The PDK used here is ASAP7 with modified .lib files: the timing, capacitance and power values were changed, while the .lef, .gds and wire RC files are unchanged. All results below are for the modified .lib, and differ from what the original PDK gives.

==> src/rtl/iir_pkg.sv <==
// Shared IIR types and helpers: coefficient type, controller states, set length, packing offsets.
package iir_pkg;

  localparam int COEFF_WIDTH_DEF = 8;

  typedef logic signed [COEFF_WIDTH_DEF-1:0] iir_coeff_t;

  typedef enum logic [1:0] {
    ST_IDLE  = 2'd0,
    ST_LOAD  = 2'd1,
    ST_ARMED = 2'd2,
    ST_FLUSH = 2'd3
  } iir_state_e;

  // Words per coefficient set: b[0..M] then a[0..M-1].
  function automatic int unsigned iir_num_words(input int unsigned m);
    return 2 * m + 1;
  endfunction

  // LSB of coefficient idx inside a packed coefficient bus.
  function automatic int unsigned iir_coeff_lsb(input int unsigned idx, input int unsigned w);
    return idx * w;
  endfunction

endpackage

==> src/rtl/iir_coeff_bank.sv <==
// K-entry shadow bank with indexed write, bulk clear, and atomic copy to the active set.
module iir_coeff_bank
  import iir_pkg::*;
#(
  parameter int                            M           = 2,
  parameter int                            COEFF_WIDTH = 8,
  parameter logic signed [COEFF_WIDTH-1:0] RESET_B0    = 8'sd64,
  parameter int                            K           = iir_num_words(M),
  parameter int                            IW          = (K > 1) ? $clog2(K) : 1
) (
  input  logic                         clk,
  input  logic                         rst,
  input  logic                         i_wr_en,
  input  logic [IW-1:0]                i_wr_idx,
  input  logic [COEFF_WIDTH-1:0]       i_wr_data,
  input  logic                         i_clr,
  input  logic                         i_commit,
  output logic [COEFF_WIDTH*(M+1)-1:0] o_packed_b,
  output logic [COEFF_WIDTH*M-1:0]     o_packed_a
);

  logic [COEFF_WIDTH-1:0] r_shadow [K];
  logic [COEFF_WIDTH-1:0] r_active [K];

  for (genvar t = 0; t < K; t++) begin : g_ent
    localparam logic [COEFF_WIDTH-1:0] RST_VAL = (t == 0) ? RESET_B0 : '0;

    always_ff @(posedge clk) begin
      if (rst) begin
        r_shadow[t] <= '0;
        r_active[t] <= RST_VAL;
      end else begin
        // Clear wins over a same-cycle write so a discarded set leaves nothing behind.
        if (i_clr)
          r_shadow[t] <= '0;
        else if (i_wr_en && (i_wr_idx == IW'(t)))
          r_shadow[t] <= i_wr_data;
        if (i_commit)
          r_active[t] <= r_shadow[t];
      end
    end

    if (t <= M) begin : g_b
      assign o_packed_b[iir_coeff_lsb(t, COEFF_WIDTH) +: COEFF_WIDTH] = r_active[t];
    end else begin : g_a
      assign o_packed_a[iir_coeff_lsb(t - M - 1, COEFF_WIDTH) +: COEFF_WIDTH] = r_active[t];
    end
  end

endmodule

==> src/rtl/iir_coeff_ctrl.sv <==
// IIR coefficient controller: framed shadow load, atomic commit on sample_strobe.
// Optional post-commit delay-line flush enabled by IIR_COEFF_CTRL_FLUSH_EN.
module iir_coeff_ctrl
  import iir_pkg::*;
#(
  parameter int                            M           = 2,
  parameter int                            COEFF_WIDTH = 8,
  parameter logic signed [COEFF_WIDTH-1:0] RESET_B0    = 8'sd64
) (
  input  logic                         clk,
  input  logic                         rst,
  input  logic                         wr_valid,
  output logic                         wr_ready,
  input  logic [COEFF_WIDTH-1:0]       wr_data,
  input  logic                         wr_last,
  input  logic                         cancel,
  input  logic                         sample_strobe,
  output logic [COEFF_WIDTH*(M+1)-1:0] packed_b_coeffs,
  output logic [COEFF_WIDTH*M-1:0]     packed_a_coeffs,
  output logic                         armed,
  output logic                         swap_done,
  output logic                         err,
  output logic                         filter_rst_n
);

  localparam int              K        = iir_num_words(M);
  localparam int              N        = M + 1;
  localparam int              IW       = (K > 1) ? $clog2(K) : 1;
  localparam logic [IW-1:0]   LAST_IDX = IW'(K - 1);

  iir_state_e    r_state, w_state_nxt;
  logic [IW-1:0] r_cnt, w_cnt_nxt;
  logic          w_xfer, w_wr_en, w_clr, w_commit, w_err;
  logic          r_armed, r_swap_done, r_err;

`ifdef IIR_COEFF_CTRL_FLUSH_EN
  localparam int FW = $clog2(N + 1);
  logic [FW-1:0] r_flush_cnt;
  logic          r_filter_rst_n;
`endif

  assign wr_ready = (r_state == ST_IDLE) || (r_state == ST_LOAD);
  assign w_xfer   = wr_valid && wr_ready;

  always_comb begin
    w_state_nxt = r_state;
    w_cnt_nxt   = r_cnt;
    w_wr_en     = 1'b0;
    w_clr       = 1'b0;
    w_commit    = 1'b0;
    w_err       = 1'b0;
    case (r_state)
      ST_IDLE, ST_LOAD: begin
        if (cancel) begin
          w_state_nxt = ST_IDLE;
          w_cnt_nxt   = '0;
          w_clr       = 1'b1;
        end else if (w_xfer) begin
          w_wr_en = 1'b1;
          // Framing is good only when wr_last coincides exactly with the final word.
          if ((r_cnt == LAST_IDX) != wr_last) begin
            w_err       = 1'b1;
            w_clr       = 1'b1;
            w_cnt_nxt   = '0;
            w_state_nxt = ST_IDLE;
          end else if (wr_last) begin
            w_cnt_nxt   = '0;
            w_state_nxt = ST_ARMED;
          end else begin
            w_cnt_nxt   = r_cnt + 1'b1;
            w_state_nxt = ST_LOAD;
          end
        end
      end
      ST_ARMED: begin
        if (cancel) begin
          w_state_nxt = ST_IDLE;
          w_clr       = 1'b1;
        end else if (sample_strobe) begin
          w_commit = 1'b1;
`ifdef IIR_COEFF_CTRL_FLUSH_EN
          w_state_nxt = ST_FLUSH;
`else
          w_state_nxt = ST_IDLE;
`endif
        end
      end
`ifdef IIR_COEFF_CTRL_FLUSH_EN
      ST_FLUSH: begin
        if (r_flush_cnt == '0)
          w_state_nxt = ST_IDLE;
      end
`endif
      default: w_state_nxt = ST_IDLE;
    endcase
  end

  always_ff @(posedge clk) begin
    if (rst) begin
      r_state     <= ST_IDLE;
      r_cnt       <= '0;
      r_armed     <= 1'b0;
      r_swap_done <= 1'b0;
      r_err       <= 1'b0;
    end else begin
      r_state     <= w_state_nxt;
      r_cnt       <= w_cnt_nxt;
      r_armed     <= (w_state_nxt == ST_ARMED);
      r_swap_done <= w_commit;
      r_err       <= w_err;
    end
  end

`ifdef IIR_COEFF_CTRL_FLUSH_EN
  // Flush holds the filter in reset for N cycles after every commit.
  always_ff @(posedge clk) begin
    if (rst) begin
      r_flush_cnt    <= '0;
      r_filter_rst_n <= 1'b1;
    end else begin
      if (w_commit)
        r_flush_cnt <= FW'(N - 1);
      else if ((r_state == ST_FLUSH) && (r_flush_cnt != '0))
        r_flush_cnt <= r_flush_cnt - 1'b1;
      r_filter_rst_n <= (w_state_nxt != ST_FLUSH);
    end
  end
  assign filter_rst_n = r_filter_rst_n;
`else
  assign filter_rst_n = 1'b1;
`endif

  assign armed     = r_armed;
  assign swap_done = r_swap_done;
  assign err       = r_err;

  iir_coeff_bank #(
    .M           (M),
    .COEFF_WIDTH (COEFF_WIDTH),
    .RESET_B0    (RESET_B0),
    .K           (K),
    .IW          (IW)
  ) u_bank (
    .clk        (clk),
    .rst        (rst),
    .i_wr_en    (w_wr_en),
    .i_wr_idx   (r_cnt),
    .i_wr_data  (wr_data),
    .i_clr      (w_clr),
    .i_commit   (w_commit),
    .o_packed_b (packed_b_coeffs),
    .o_packed_a (packed_a_coeffs)
  );

endmodule

==> config.mk <==
export PLATFORM = asap7
export DESIGN_NAME = iir_coeff_ctrl
export DESIGN_NICKNAME = d
export VERILOG_FILES = /design/src/rtl/iir_pkg.sv /design/src/rtl/iir_coeff_bank.sv /design/src/rtl/iir_coeff_ctrl.sv
export SDC_FILE = /design/constraint.sdc
export NUM_CORES = 1
export LEC_CHECK = 0
export BUFFER_PORTS_ARGS = -buffer_cell BUFx3_ASAP7_75t_R
export CORE_UTILIZATION = 44
export CORNER = WC
export DETAILED_ROUTE_END_ITERATION = 10
export HOLD_SLACK_MARGIN = 3.0
export PLACE_DENSITY = 0.66
export SETUP_SLACK_MARGIN = 5.0
export SLEW_MARGIN = 20
export SYNTH_ARGS = -nofsm -noshare
export SYNTH_HDL_FRONTEND = slang
export SYNTH_SLANG_ARGS = --single-unit
export WC_NLDM_LIB_FILES = /design/modified/asap7sc7p5t_AO_RVT_SS_nldm_211120.lib /design/modified/asap7sc7p5t_INVBUF_RVT_SS_nldm_220122.lib /design/modified/asap7sc7p5t_OA_RVT_SS_nldm_211120.lib /design/modified/asap7sc7p5t_SIMPLE_RVT_SS_nldm_211120.lib /design/modified/asap7sc7p5t_SEQ_RVT_SS_nldm_220123.lib
==> constraint.sdc <==
# times in ps, capacitances in fF
create_clock -name clk -period 930 [get_ports clk]
set_clock_uncertainty 5 [all_clocks]
set_input_delay 93 -clock clk [delete_from_list [all_inputs] [get_ports clk]]
set_output_delay 93 -clock clk [all_outputs]
set_load 1 [all_outputs]
==> asap7_excerpts/config.mk <==
# Some lines of asap7/config.mk
# A value set with ?= is a default, which the design's own settings replace.
export DONT_USE_CELLS          = *x1p*_ASAP7* *xp*_ASAP7*
export DONT_USE_CELLS          += SDF* ICG*
export MIN_ROUTING_LAYER       ?= M2
export MIN_CLK_ROUTING_LAYER   ?= M4
export MAX_ROUTING_LAYER       ?= M7
==> asap7_excerpts/tech.lef <==
# Some lines of asap7/lef/asap7_tech_1x_201209.lef
LAYER M1
  TYPE ROUTING ;
  DIRECTION VERTICAL ;
  PITCH 0.036 ;
  WIDTH 0.018 ;
END M1
LAYER M2
  TYPE ROUTING ;
  DIRECTION HORIZONTAL ;
  WIDTH 0.018 ;
  PITCH 0.045 0.036 ;
END M2
LAYER M3
  TYPE ROUTING ;
  DIRECTION VERTICAL ;
  PITCH 0.036 ;
  WIDTH 0.018 ;
END M3
LAYER M4
  TYPE ROUTING ;
  DIRECTION HORIZONTAL ;
  PITCH 0.048 ;
  WIDTH 0.024 ;
END M4
LAYER M5
  TYPE ROUTING ;
  DIRECTION VERTICAL ;
  PITCH 0.048 ;
  WIDTH 0.024 ;
END M5
LAYER M6
  TYPE ROUTING ;
  DIRECTION HORIZONTAL ;
  PITCH 0.064 ;
  WIDTH 0.032 ;
END M6
LAYER M7
  TYPE ROUTING ;
  DIRECTION VERTICAL ;
  PITCH 0.064 ;
  WIDTH 0.032 ;
  TYPE ROUTING ;
  DIRECTION VERTICAL ;
END M7
# Some lines of asap7/lef/asap7sc7p5t_28_R_1x_220121a.lef
SITE asap7sc7p5t
  CLASS CORE ;
  SIZE 0.054 BY 0.270 ;
END asap7sc7p5t
==> asap7_excerpts/setRC.tcl <==
# Some lines of asap7/setRC.tcl
# kohm/um and fF/um, for estimates until the routed wires are extracted.
set_layer_rc -layer M2 -resistance 4.62311E-02 -capacitance 1.84542E-01
set_layer_rc -layer M3 -resistance 3.63251E-02 -capacitance 1.53955E-01
set_layer_rc -layer M4 -resistance 2.03083E-02 -capacitance 1.89434E-01
set_layer_rc -layer M5 -resistance 1.93005E-02 -capacitance 1.71593E-01
set_layer_rc -layer M6 -resistance 1.18619E-02 -capacitance 1.76146E-01
set_layer_rc -layer M7 -resistance 1.25311E-02 -capacitance 1.47030E-01
set_wire_rc -signal -resistance 3.23151E-02 -capacitance 1.73323E-01
set_wire_rc -clock -resistance 5.13971E-02 -capacitance 1.44549E-01
==> asap7_excerpts/modified/cells.lib <==
/* modified .lib: these are not the original PDK's values */
/* Excerpt of the modified library that the flow read. It holds, for a selection of cell families,
   the type with the most total area after synthesis (run 1). It also covers part of the worst setup
   path after synthesis (run 1). Some of that path's arcs have their delay table, with only the
   index points near the path's slews and loads. Of an arc's conditions, only those that set its
   delay on the path are kept. Further tables are examples, with their first few index points only.
   Units and nominal conditions, the same in each file, are given once. Other cells, attributes and
   tables are omitted. */
/* /design/modified/asap7sc7p5t_AO_RVT_SS_nldm_211120.lib (modified) */
library (asap7sc7p5t_AO_RVT_SS_nldm_211120) {
  delay_model : table_lookup;
  capacitive_load_unit (1,ff);
  leakage_power_unit : "1pW";
  time_unit : "1ps";
  voltage_unit : "1V";
  nom_voltage : 0.63;
  lu_table_template (delay_template_7x7_x1) {
    variable_1 : input_net_transition;
    variable_2 : total_output_net_capacitance;
  }
  cell (AO32x1_ASAP7_75t_R) {
    area : 0.11664;
    pin (Y) {
      direction : output;
      function : "(A1 * A2 * A3) + (B1 * B2)";
      timing () {
        related_pin : "B1";
        timing_sense : positive_unate;
        timing_type : combinational;
        when : "(A1 * A2 * !A3 * B2)";
        cell_rise (delay_template_7x7_x1) {
          index_1 ("20, 40, 80");
          index_2 ("0.72, 1.44");
          values ( \
            "31.6801, 36.8169", \
            "37.0562, 42.1864", \
            "45.81, 51.1498" \
          );
        }
      }
    }
    pin (A1) {
      direction : input;
      capacitance : 0.480987;
    }
    pin (A2) {
      direction : input;
      capacitance : 0.39434;
    }
    pin (A3) {
      direction : input;
      capacitance : 0.444089;
    }
    pin (B1) {
      direction : input;
      capacitance : 0.427854;
    }
    pin (B2) {
      direction : input;
      capacitance : 0.384287;
    }
  }
  cell (AOI21x1_ASAP7_75t_R) {
    area : 0.11664;
    leakage_power () {
      value : 4051.64;
    }
    pin (Y) {
      direction : output;
      function : "(!A1 * !B) + (!A2 * !B)";
    }
    pin (A1) {
      direction : input;
      capacitance : 1.06033;
    }
    pin (A2) {
      direction : input;
      capacitance : 0.911913;
    }
    pin (B) {
      direction : input;
      capacitance : 1.09834;
    }
  }
}
/* /design/modified/asap7sc7p5t_INVBUF_RVT_SS_nldm_220122.lib (modified) */
library (asap7sc7p5t_INVBUF_RVT_SS_nldm_211120) {
  lu_table_template (delay_template_7x7_x1) {
    variable_1 : input_net_transition;
    variable_2 : total_output_net_capacitance;
  }
  power_lut_template (power_template_7x7_x1) {
    variable_1 : input_transition_time;
    variable_2 : total_output_net_capacitance;
  }
  cell (BUFx3_ASAP7_75t_R) {
    area : 0.08748;
    leakage_power () {
      value : 4130.12;
    }
    pin (Y) {
      direction : output;
      function : "A";
      timing () {
        related_pin : "A";
        timing_sense : positive_unate;
        timing_type : combinational;
        cell_rise (delay_template_7x7_x1) {
          index_1 ("10, 20, 40");
          index_2 ("1.44, 2.88, 5.76");
          values ( \
            "16.3694, 19.0006, 23.6935", \
            "19.0002, 21.614, 26.3003", \
            "23.694, 26.3379, 31.0032" \
          );
        }
        cell_fall (delay_template_7x7_x1) {
          index_1 ("5, 10, 20");
          index_2 ("5.76, 11.52");
          values ( \
            "23.6961, 30.675", \
            "24.8212, 31.8158", \
            "27.3913, 34.3918" \
          );
        }
      }
    }
    pin (A) {
      direction : input;
      capacitance : 0.528936;
    }
  }
  cell (INVx1_ASAP7_75t_R) {
    area : 0.04374;
    leakage_power () {
      value : 1138.52;
    }
    pin (Y) {
      direction : output;
      function : "!A";
      timing () {
        related_pin : "A";
        timing_sense : negative_unate;
        timing_type : combinational;
        cell_rise (delay_template_7x7_x1) {
          index_1 ("5, 10");
          index_2 ("0.72, 1.44");
          values ( \
            "9.73731, 14.3308", \
            "11.4714, 16.0966" \
          );
        }
      }
      internal_power () {
        related_pin : "A";
        rise_power (power_template_7x7_x1) {
          index_1 ("5, 10, 20");
          index_2 ("0.72, 1.44");
          values ( \
            "0.0920433, 0.0934642", \
            "0.0894121, 0.0914374", \
            "0.0863972, 0.0877975" \
          );
        }
      }
    }
    pin (A) {
      direction : input;
      capacitance : 0.497739;
    }
  }
}
/* /design/modified/asap7sc7p5t_OA_RVT_SS_nldm_211120.lib (modified) */
library (asap7sc7p5t_OA_RVT_SS_nldm_211120) {
  lu_table_template (delay_template_7x7_x1) {
    variable_1 : input_net_transition;
    variable_2 : total_output_net_capacitance;
  }
  power_lut_template (power_template_7x7_x1) {
    variable_1 : input_transition_time;
    variable_2 : total_output_net_capacitance;
  }
  cell (OAI22x1_ASAP7_75t_R) {
    area : 0.1458;
    leakage_power () {
      value : 2915.05;
    }
    pin (Y) {
      direction : output;
      function : "(!A1 * !A2) + (!B1 * !B2)";
      timing () {
        related_pin : "A1";
        timing_sense : negative_unate;
        timing_type : combinational;
        cell_rise (delay_template_7x7_x1) {
          index_1 ("5, 10");
          index_2 ("0.72, 1.44, 2.88");
          values ( \
            "11.6731, 15.2855, 22.3607", \
            "12.5776, 16.2293, 23.3571" \
          );
        }
      }
      internal_power () {
        related_pin : "B2";
        when : "(!A1 * A2 * !B1)";
        rise_power (power_template_7x7_x1) {
          index_1 ("5, 10, 20");
          index_2 ("0.72, 1.44");
          values ( \
            "0.414952, 0.416266", \
            "0.409892, 0.410564", \
            "0.405661, 0.404228" \
          );
        }
      }
    }
    pin (A1) {
      direction : input;
      capacitance : 0.966646;
    }
    pin (A2) {
      direction : input;
      capacitance : 1.10229;
    }
    pin (B1) {
      direction : input;
      capacitance : 0.882171;
    }
    pin (B2) {
      direction : input;
      capacitance : 1.0177;
    }
  }
}
/* /design/modified/asap7sc7p5t_SIMPLE_RVT_SS_nldm_211120.lib (modified) */
library (asap7sc7p5t_SIMPLE_RVT_SS_nldm_211120) {
  lu_table_template (delay_template_7x7_x1) {
    variable_1 : input_net_transition;
    variable_2 : total_output_net_capacitance;
  }
  cell (AND2x2_ASAP7_75t_R) {
    area : 0.08748;
    leakage_power () {
      value : 5352.55;
    }
    pin (Y) {
      direction : output;
      function : "(A * B)";
    }
    pin (A) {
      direction : input;
      capacitance : 0.331147;
    }
    pin (B) {
      direction : input;
      capacitance : 0.362887;
    }
  }
  cell (AND3x1_ASAP7_75t_R) {
    area : 0.08748;
    pin (Y) {
      direction : output;
      function : "(A * B * C)";
      timing () {
        related_pin : "C";
        timing_sense : positive_unate;
        timing_type : combinational;
        cell_rise (delay_template_7x7_x1) {
          index_1 ("20, 40");
          index_2 ("0.72, 1.44, 2.88");
          values ( \
            "39.3313, 45.4949, 56.2495", \
            "43.2955, 49.483, 60.2156" \
          );
        }
      }
    }
    pin (A) {
      direction : input;
      capacitance : 0.406014;
    }
    pin (B) {
      direction : input;
      capacitance : 0.378238;
    }
    pin (C) {
      direction : input;
      capacitance : 0.377654;
    }
  }
  cell (AND4x2_ASAP7_75t_R) {
    area : 0.11664;
    pin (Y) {
      direction : output;
      function : "(A * B * C * D)";
      timing () {
        related_pin : "D";
        timing_sense : positive_unate;
        timing_type : combinational;
        cell_rise (delay_template_7x7_x1) {
          index_1 ("10, 20");
          index_2 ("2.88, 5.76");
          values ( \
            "63.8303, 76.4875", \
            "65.8463, 78.5341" \
          );
        }
      }
    }
    pin (A) {
      direction : input;
      capacitance : 0.408419;
    }
    pin (B) {
      direction : input;
      capacitance : 0.377507;
    }
    pin (C) {
      direction : input;
      capacitance : 0.374822;
    }
    pin (D) {
      direction : input;
      capacitance : 0.3879;
    }
  }
  cell (NAND2x1_ASAP7_75t_R) {
    area : 0.08748;
    leakage_power () {
      value : 1560.45;
    }
    pin (Y) {
      direction : output;
      function : "(!A) + (!B)";
      timing () {
        related_pin : "A";
        timing_sense : negative_unate;
        timing_type : combinational;
        cell_rise (delay_template_7x7_x1) {
          index_1 ("5, 10, 20");
          index_2 ("0.72, 1.44");
          values ( \
            "17.2097, 22.6666", \
            "19.1, 24.6038", \
            "23.1673, 28.6377" \
          );
        }
      }
    }
    pin (A) {
      direction : input;
      capacitance : 0.675176;
    }
    pin (B) {
      direction : input;
      capacitance : 0.674844;
    }
  }
  cell (NOR2x1_ASAP7_75t_R) {
    area : 0.08748;
    leakage_power () {
      value : 2894.41;
    }
    pin (Y) {
      direction : output;
      function : "(!A * !B)";
    }
    pin (A) {
      direction : input;
      capacitance : 0.695752;
    }
    pin (B) {
      direction : input;
      capacitance : 0.707184;
    }
  }
  cell (NOR2x2_ASAP7_75t_R) {
    area : 0.1458;
    pin (Y) {
      direction : output;
      function : "(!A * !B)";
      timing () {
        related_pin : "A";
        timing_sense : negative_unate;
        timing_type : combinational;
        cell_rise (delay_template_7x7_x1) {
          index_1 ("10, 20");
          index_2 ("2.88, 5.76");
          values ( \
            "17.7088, 25.8584", \
            "20.176, 28.3565" \
          );
        }
      }
    }
    pin (A) {
      direction : input;
      capacitance : 1.3395;
    }
    pin (B) {
      direction : input;
      capacitance : 1.42614;
    }
  }
  cell (OR3x1_ASAP7_75t_R) {
    area : 0.08748;
    leakage_power () {
      value : 1838.66;
    }
    pin (Y) {
      direction : output;
      function : "(A) + (B) + (C)";
      timing () {
        related_pin : "A";
        timing_sense : positive_unate;
        timing_type : combinational;
        cell_rise (delay_template_7x7_x1) {
          index_1 ("5, 10");
          index_2 ("0.72, 1.44, 2.88");
          values ( \
            "12.7055, 15.9243, 22.0921", \
            "13.8574, 17.092, 23.2888" \
          );
        }
      }
    }
    pin (A) {
      direction : input;
      capacitance : 0.42836;
    }
    pin (B) {
      direction : input;
      capacitance : 0.398504;
    }
    pin (C) {
      direction : input;
      capacitance : 0.398911;
    }
  }
  cell (TIEHIx1_ASAP7_75t_R) {
    area : 0.04374;
    leakage_power () {
      value : 1.48965;
    }
    pin (H) {
      direction : output;
      function : "1";
    }
  }
  cell (XNOR2x2_ASAP7_75t_R) {
    area : 0.16038;
    leakage_power () {
      value : 6658.32;
    }
    pin (Y) {
      direction : output;
      function : "(A * B) + (!A * !B)";
      timing () {
        related_pin : "A";
        timing_sense : positive_unate;
        timing_type : combinational;
        when : "B";
        cell_rise (delay_template_7x7_x1) {
          index_1 ("5, 10");
          index_2 ("1.44, 2.88");
          values ( \
            "34.804, 41.2271", \
            "36.2484, 42.6737" \
          );
        }
      }
    }
    pin (A) {
      direction : input;
      capacitance : 0.775884;
    }
    pin (B) {
      direction : input;
      capacitance : 0.73856;
    }
  }
}
/* /design/modified/asap7sc7p5t_SEQ_RVT_SS_nldm_220123.lib (modified) */
library (asap7sc7p5t_SEQ_RVT_SS_nldm_220123) {
  lu_table_template (delay_template_7x7) {
    variable_1 : input_net_transition;
    variable_2 : total_output_net_capacitance;
  }
  power_lut_template (passive_power_template_7x1) {
    variable_1 : input_transition_time;
  }
  cell (DFFHQNx1_ASAP7_75t_R) {
    area : 0.2916;
    leakage_power () {
      value : 4281.61;
    }
    pin (QN) {
      direction : output;
      function : "IQN";
      timing () {
        related_pin : "CLK";
        timing_sense : non_unate;
        timing_type : rising_edge;
        cell_rise (delay_template_7x7) {
          index_1 ("5, 10, 20");
          index_2 ("0.72, 1.44");
          values ( \
            "57.8705, 64.2891", \
            "59.3884, 65.8027", \
            "62.4798, 68.8899" \
          );
        }
      }
    }
    pin (CLK) {
      direction : input;
      capacitance : 0.312647;
      internal_power () {
        when : "(!D * !QN)";
        fall_power (passive_power_template_7x1) {
          index_1 ("5, 10, 20");
          values ( \
            "0.640849, 0.637863, 0.632045" \
          );
        }
      }
    }
    pin (D) {
      direction : input;
      capacitance : 0.367308;
    }
    ff (IQN,IQNN) {
      clocked_on : "CLK";
      next_state : "!D";
    }
  }
}
The following results are with the modified .lib, not the original.
# Use of the excerpt's cells after synthesis (run 1)
# cell_type count area_um2
set synth_cells_by_type {}
lappend synth_cells_by_type {DFFHQNx1 87 25.369}
lappend synth_cells_by_type {OAI22x1 39 5.686}
lappend synth_cells_by_type {INVx1 75 3.280}
lappend synth_cells_by_type {AOI21x1 18 2.100}
lappend synth_cells_by_type {AO32x1 16 1.866}
lappend synth_cells_by_type {NAND2x1 21 1.837}
lappend synth_cells_by_type {BUFx3 19 1.662}
lappend synth_cells_by_type {OR3x1 17 1.487}
lappend synth_cells_by_type {AND2x2 10 0.875}
lappend synth_cells_by_type {AND3x1 6 0.525}
lappend synth_cells_by_type {NOR2x1 5 0.437}
lappend synth_cells_by_type {XNOR2x2 2 0.321}
lappend synth_cells_by_type {NOR2x2 1 0.146}
lappend synth_cells_by_type {AND4x2 1 0.117}
lappend synth_cells_by_type {TIEHIx1 1 0.044}
lappend synth_cells_by_type {{other types (18)} 52 5.380}
lappend synth_cells_by_type {{all cells} 370 51.132}

# Slew, load and delay along the worst setup path after synthesis (run 1)
# OpenSTA, ideal clock, no wires.
dict set report synth_launch {
  kind {input to register}
  input_arrival_ps 93.0
}
# cell_type pins edge_in_out input_slew_ps load_cap_fF cell_delay_ps
set synth_arcs {}
lappend synth_arcs {BUFx3 {A -> Y} {fall -> fall} 0.0 6.04 22.9}
lappend synth_arcs {NOR2x2 {A -> Y} {fall -> rise} 19.1 4.26 23.9}
lappend synth_arcs {AND3x1 {C -> Y} {rise -> rise} 33.3 0.39 39.1}
lappend synth_arcs {AND4x2 {D -> Y} {rise -> rise} 16.7 3.42 67.6}
lappend synth_arcs {AO32x1 {B1 -> Y} {rise -> rise} 43.1 0.53 36.4}
lappend synth_arcs {BUFx3 {A -> Y} {rise -> rise} 16.4 0.37 16.1}
dict set report synth_capture {
  arrival_ps 299.0
  t_required_ps 902.8
  path_slack_ps 603.9
}

The following results are with the modified .lib, not the original.
==> flow_summary.toml, run 1 <==
[logic_synthesis]
synth_ff_type = "DFFHQNx1_ASAP7_75t_R"
synth-seq-area-share_pct = 49.6
yosysWarnings = 1
yosysTopAreaCellShare_pct = 49.6
syn-num-nets = 384
avg_cell_area_syn_sq_um = 0.138
syn_area_sq_um = 51.1
synthesis.instances = 370
post-synth-top-area-cell = "DFFHQNx1_ASAP7_75t_R"
postSynth.asyncResetShare_pct = 0
synth.ff_latch_count = 87
yosys.cell_types.count = 33
yosys-top-cells-area = "DFFHQNx1_ASAP7_75t_R 50%, OAI22x1_ASAP7_75t_R 11%, INVx1_ASAP7_75t_R 6.4%, AOI21x1_ASAP7_75t_R 4.1%, AO32x1_ASAP7_75t_R 3.6%"

[power]
vdd_ir_drop_max_mv = 1.42
cellPowerDensity_nw_per_um2 = 3100
power.leakage_nw = 1150

[clock_network]
ctsHtreeMaxLevel = 3
cts_sinks = 87
ctsLongestPathBuffers = 2
tritoncts = "built"
clk_transition_reported_paths_ps = 23
cts_setup_buffers = 0
holdBufCountCts = 0
cts-buffers-inserted = 9
cts-resized-gates = 0
clk-insertion-delay-late_ps = 60
cell_at_the_root_of_the_clock_tree = "BUFx4_ASAP7_75t_R"

[min_path]
hold_start = "rst"
hp-class = "in -> reg"

[sta]
final.min_clock_period_ps = 394
highest_clock_rate_mhz = 2540
final_min_period_over_clock_period_pct = 42.4
final.setup.tns_ps = 0
finalSetupViolCount = 0
max-slew-margin-rel_pct = 31.3
hold_viol_final = 0
timing_max_transition_violations_final = 0
rsz0062_at_grt = "false"
tightestPinTransition_ps = 220

[critical_path]
critPathMaxFanout = 17
cp_cell_sequence = "NAND2x1 -> OR4x1 -> NAND2x2 -> AND3x1"
rr_startpoint = "r_state[1]"
worst_ep_required_time_ps = 971
crit_arrival_ps = 435
critical-path-top-delay-family = "simple AND/OR/NAND/NOR gates"
critical-path-slowest-cell = "DFFHQNx1_ASAP7_75t_R"
critical_path.n_buffers_inverters = 0
timing.critical_path.from = "r_state[1]"
startpoint_to_endpoint_class_of_the_critical_path = "reg -> reg"
critical_path_source_type = "register"
largest_stage_delay_on_the_critical_path_ps = 115
timing.critical_path.to_type = "register"

[drt]
routed_via_density = 6.46
drt-initial-drc-count = 114
avgRoutedWirePerCell_microns = 1.83
detail_route.drc_violations = 0
final_antenna_net_count = 0
first_pass_iters = 4
route.vias.total = 3132
wirelength_microns = 889

[die]
design.die.area_sq_um = 163
design.core.area_sq_um = 113
floorplan.initialDensity_pct = 45.2
floorplan.die.height_microns = 12.8
dieWidth_microns = 12.8
floorplan_row_count = 39
top_level_ports = 59

[final_layout]
nNetsFinal = 417
fillers = 610
drive_above_1_share_pct = 25.1
layout.cells.non_filler = 485
multi_input_logic_area_sq_um = 19.3
antenna-diode-count = 0
regArea_sq_um = 25.4
layout-area-overhead-vs-synth_pct = 11.4

[global_routing]
grt_first_pass_wirelength_microns = 1400
grt_max_degree = 42
grt_remaining_overflow = 0
grt_use_total_pct = 6.69
grt_pass1_vias = 2915

[place]
gp_congestion = 0.538
io_buffer_count = 57
detailed_place_hpwl_microns = 611
post-place-cells = 470

[run_status]
status = "finished, final reports clean"

[job]
cap_violations = 0
## report_power, final
part,switching (mW),internal [mW]
logic,0.00481,0.00338
registers,0.000309,0.125
clock network,0.0221,0.0203
total,0.0272,0.148
## per-stage QoR
step           area, sq um  hold slack [ps]  setup slack, ps  power, mW  util (%)
4_1_cts               57.0             38.1              535      0.178      50.3
5_1_grt               57.0             36.1              515      0.180      50.3
6_report              57.0             38.9              536      0.177      50.3
3_3_place_gp          55.5             54.4              539      0.138      49.1
2_1_floorplan         51.1             53.0              604      0.137         -
3_5_place_dp          55.5             54.8              534      0.139      49.1
## cells by family after synthesis
kind of cell	share of synthesized area, %
AO/OA/AOI/OAI	24.0
flip-flops	49.6
other	0.0855
buffers and inverters	12.5
XOR/XNOR	0.627
AND/OR/NAND/NOR	13.2
## synthesized netlist by cell type (3+ instances only)
master	instances
INVx1_ASAP7_75t_R	75
BUFx2_ASAP7_75t_R	17
BUFx3_ASAP7_75t_R	19
NOR2x1_ASAP7_75t_R	5
AND3x1_ASAP7_75t_R	6
OA21x2_ASAP7_75t_R	4
AND2x2_ASAP7_75t_R	10
NAND2x1_ASAP7_75t_R	21
OR4x1_ASAP7_75t_R	4
AO32x1_ASAP7_75t_R	16
OR3x1_ASAP7_75t_R	17
DFFHQNx1_ASAP7_75t_R	87
OAI22x1_ASAP7_75t_R	39
AOI21x1_ASAP7_75t_R	18
AO22x1_ASAP7_75t_R	8
OAI21x1_ASAP7_75t_R	3
## worst register-to-register path, stage by stage (launching register included)
cell	delay, ps
DFFHQNx1_ASAP7_75t_R	115
NAND2x1_ASAP7_75t_R	52
OR4x1_ASAP7_75t_R	50
NAND2x2_ASAP7_75t_R	92
AND3x1_ASAP7_75t_R	65
## cell type report
| class | instances | share of cell area (%) |
|---|---|---|
| inverter | 76 | 5.86 |
| multi-input combinational | 169 | 34.0 |
| sequential | 87 | 44.5 |
| tap | 78 | 3.99 |
| tie | 1 | 0.0768 |
| timing repair buffer | 59 | 9.06 |
| clock inverter | 4 | 0.461 |
| clock buffer | 11 | 2.05 |
## metal layers
layer  part of all wire (%)  global-route usage [%]  vias to the layer above  wire (microns)
M3                       45                    12.1                      125             398
M2                       44                    15.8                     1680             393
M5                      3.4                    2.43                        0              30
M7                        0                       0                        -               0
M6                        0                       0                        0               0
M4                      7.4                    2.77                       41              66
M1                        -                       -                     1286               -
## path summary, 6_finish.rpt
path | depth (start not counted) | slack, ps | end
worst max-delay path | 4 | 536 | err
worst min-delay path | 2 | 39 | r_cnt[1]
worst max register to register | 4 | 536 | err
worst min register to register | 1 | 53 | u_bank.r_active[0][4]
## registers in the layout (all words and copies together), names as in the netlist
register / cells
swap_done: 1
r_state: 2
u_bank.r_active: 40
r_cnt: 3
u_bank.r_shadow: 40
err: 1
## cell usage in the layout (no fill, tap or decap), types with 2 or more instances in the layout
cell                  netlist  final
AOI21x1_ASAP7_75t_R        18     18
OR4x1_ASAP7_75t_R           4      4
AO22x1_ASAP7_75t_R          8      8
AND4x1_ASAP7_75t_R          2      2
BUFx3_ASAP7_75t_R          19     59
NOR2x1_ASAP7_75t_R          5      5
XNOR2x2_ASAP7_75t_R         2      2
OAI21x1_ASAP7_75t_R         3      3
OAI22x1_ASAP7_75t_R        39     39
INVx2_ASAP7_75t_R           1      3
DFFHQNx1_ASAP7_75t_R       87     87
AND3x1_ASAP7_75t_R          6      6
NAND2x1_ASAP7_75t_R        21     21
OR3x1_ASAP7_75t_R          17     17
AO32x1_ASAP7_75t_R         16     16
AND2x2_ASAP7_75t_R         10     10
OA21x2_ASAP7_75t_R          4      4
AND5x1_ASAP7_75t_R          2      2
INVx1_ASAP7_75t_R          75     75
BUFx4_ASAP7_75t_R           0      9
INVx3_ASAP7_75t_R           0      2
Power figures use the tool's default switching activity.
==> inputs of run 2 (changes only) <==
--- a/config.mk
+++ b/config.mk
@@ -5,6 +5,7 @@
 export SDC_FILE = /design/constraint.sdc
 export NUM_CORES = 1
 export LEC_CHECK = 0
+export ABC_AREA = 1
 export BUFFER_PORTS_ARGS = -buffer_cell BUFx3_ASAP7_75t_R
 export CORE_UTILIZATION = 44
 export CORNER = WC
==> constraint.sdc (replaced) <==
# times in ps, capacitances in fF
create_clock -name clk -period 380 [get_ports clk]
set_clock_uncertainty 5 [all_clocks]
set_input_delay 38 -clock clk [delete_from_list [all_inputs] [get_ports clk]]
set_output_delay 38 -clock clk [all_outputs]
set_load 1 [all_outputs]
The following results are with the modified .lib, not the original.
==> flow_summary.toml, run 2 <==
[logic_synthesis]
yosysTopAreaCellShare_pct = 51.2
post-synth-top-count-cell = "DFFHQNx1_ASAP7_75t_R"
ys_top_cells_by_count = "87 x DFFHQNx1_ASAP7_75t_R, 60 x INVx1_ASAP7_75t_R, 51 x OR3x1_ASAP7_75t_R"
yosys-top-cells-area = "DFFHQNx1_ASAP7_75t_R 51%, OAI22x1_ASAP7_75t_R 11%, OAI21x1_ASAP7_75t_R 9.9%, OR3x1_ASAP7_75t_R 9.0%, INVx1_ASAP7_75t_R 5.3%"
synth-seq-area-share_pct = 51.2
yosys.cell_types.count = 28
yosysWarnings = 1
synth_ff_type = "DFFHQNx1_ASAP7_75t_R"
postSynth.asyncResetShare_pct = 0
avg_cell_area_syn_sq_um = 0.144
synthesis.instances = 344
synth.ff_latch_count = 87
syn_area_sq_um = 49.6
post-synth-top-area-cell = "DFFHQNx1_ASAP7_75t_R"
syn-num-nets = 358

[global_routing]
grt_pass1_vias = 2874
grt_use_total_pct = 6.79
grt_max_degree = 28
grt_remaining_overflow = 0
grt_first_pass_wirelength_microns = 1390

[final_layout]
drive_above_1_share_pct = 25.1
nNetsFinal = 416
mostFrequentLayoutCell = "DFFHQNx1_ASAP7_75t_R"
layout-area-overhead-vs-synth_pct = 14.4
layout.cells.non_filler = 485
most-common-layout-cells = "87 x DFFHQNx1_ASAP7_75t_R, 60 x INVx1_ASAP7_75t_R, 60 x BUFx3_ASAP7_75t_R, 51 x OR3x1_ASAP7_75t_R, 42 x OAI21x1_ASAP7_75t_R"
antenna-diode-count = 0
largest_registers = "u_bank.r_active x40, u_bank.r_shadow x40, r_cnt x3"

[sta]
max-slew-margin-rel_pct = 73.0
highest_clock_rate_mhz = 3110
final.setup.tns_ps = 0
rsz0062_at_grt = "false"
tightestPinTransition_ps = 86.3
fin_ws_ps = 58.1
timing_max_transition_violations_final = 0
final_min_period_over_clock_period_pct = 84.7
finalSetupViolCount = 0
final.min_clock_period_ps = 322
hold_viol_final = 0
fin_worst_hold_slack_ps = 11.4

[drt]
wirelength_microns = 841
final_antenna_net_count = 0
drt-initial-drc-count = 115
avgRoutedWirePerCell_microns = 1.73
route.vias.total = 3060
first_pass_iters = 3
routed_via_density = 6.31
detail_route.drc_violations = 0

[power]
power_switching_mw = 0.0693
total_power_mw = 0.410
p_sw_share_pct = 16.9
vdd_ir_drop_max_mv = 2.77
power_report.internal_total_mw = 0.339
pwr-share-comb_pct = 5.2
power.leakage_nw = 1080
share_clk_of_total_power_pct = 20.3
cellPowerDensity_nw_per_um2 = 7220
p_seq_share_pct = 74.5

[clock_network]
cts-resized-gates = 0
tritoncts = "built"
clk-insertion-delay-late_ps = 63
cts_sinks = 87
cts-buffers-inserted = 9
cell_at_the_root_of_the_clock_tree = "BUFx2_ASAP7_75t_R"
ctsHtreeMaxLevel = 3
cts_setup_buffers = 0
ctsLongestPathBuffers = 2
clk_transition_reported_paths_ps = 38

[die]
design.core.area_sq_um = 111
design.die.area_sq_um = 159
floorplan.initialDensity_pct = 44.5
floorplan.die.height_microns = 12.6
top_level_ports = 59
floorplan_row_count = 39
dieWidth_microns = 12.6

[critical_path]
cp_common_cell = "OAI21x1_ASAP7_75t_R"
worst_ep_required_time_ps = 418
critical-path-top-delay-family = "flip-flops"
critical-path-slowest-cell = "DFFHQNx1_ASAP7_75t_R"
timing.critical_path.to_type = "register"
critPathMaxFanout = 23
startpoint_to_endpoint_class_of_the_critical_path = "reg -> reg"
crit_arrival_ps = 360
cp_cell_sequence = "NAND2x2 -> NOR2x1 -> OAI21x1 -> OAI21x1 -> BUFx3 -> OR3x1 -> OAI21x1"
critical_path_source_type = "register"
largest_stage_delay_on_the_critical_path_ps = 98
critical_path.n_buffers_inverters = 1

[place]
detailed_place_hpwl_microns = 618
gp_congestion = 0.532
post-place-cells = 464
io_buffer_count = 57
dp_slack_ps = 64.3

[run_status]
status = "finished, final reports clean"

[job]
cap_violations = 0

[min_path]
hp-class = "in -> reg"
## run 2: layout make-up
cell class / count / area (sq um)
Fill cell: 597 / 54.7
Sequential cell: 87 / 25.4
Multi-Input combinational cell: 169 / 18.9
Timing Repair Buffer: 68 / 6.05
Inverter: 66 / 2.99
Tap cell: 78 / 2.27
Clock buffer: 10 / 0.729
Clock inverter: 6 / 0.408
Tie cell: 1 / 0.0437
## run 2: worst paths after layout
check                        start               endpoint  slack (ps)  depth (start not counted)
min                  sample_strobe             r_state[1]          11                          4
max                       r_cnt[0]  u_bank.r_shadow[3][1]          58                          7
max reg2reg               r_cnt[0]  u_bank.r_shadow[3][1]          58                          7
min reg2reg  u_bank.r_shadow[0][2]  u_bank.r_active[0][2]          55                          1
## run 2: what timing repair did
action,4_1_cts,5_1_grt
hold endpoints to repair,4,0
endpoints found under the setup margin,0,0
hold buffers,5,0
## run 2: power by group through the flow
| stage | Clock [mW] | Combinational (mW) | Sequential (mW) |
|---|---|---|---|
| 4_1_cts | 0.0852 | 0.0214 | 0.305 |
| 3_3_place_gp | 0 | 0.0208 | 0.317 |
| 3_5_place_dp | 0 | 0.0209 | 0.317 |
| 5_1_grt | 0.0911 | 0.0225 | 0.305 |
| 2_1_floorplan | 0 | 0.0180 | 0.317 |
| 6_report | 0.0831 | 0.0213 | 0.305 |
## run 2: metal layers
layer,vias up,global-route usage [%],routed length [microns]
M6,0,0,0
M3,121,12.6,395
M7,-,0,0
M1,1256,-,-
M4,47,2.34,53
M5,0,2.88,33
M2,1636,15.7,358
## run 2: cell families after synthesis
group / synth area share (%)
xor+xnor: 0.324
buf+inv: 10.7
other cells: 0.0883
compound gates: 23.7
flops: 51.2
simple gates: 14.0
## run 2: worst min-delay path, delay by kind of cell
| family | cells | cell delay (ps) |
|---|---|---|
| simple gates | 1 | 10 |
| buf+inv | 2 | 31 |
| compound gates | 1 | 23 |
## run 2: through the flow
stage / util, % / area [sq um]
global route: 50.9 / 56.7
finish: 50.9 / 56.7
global placement: 49.5 / 55.2
detailed placement: 49.5 / 55.2
floorplan: - / 49.6
CTS: 50.9 / 56.7
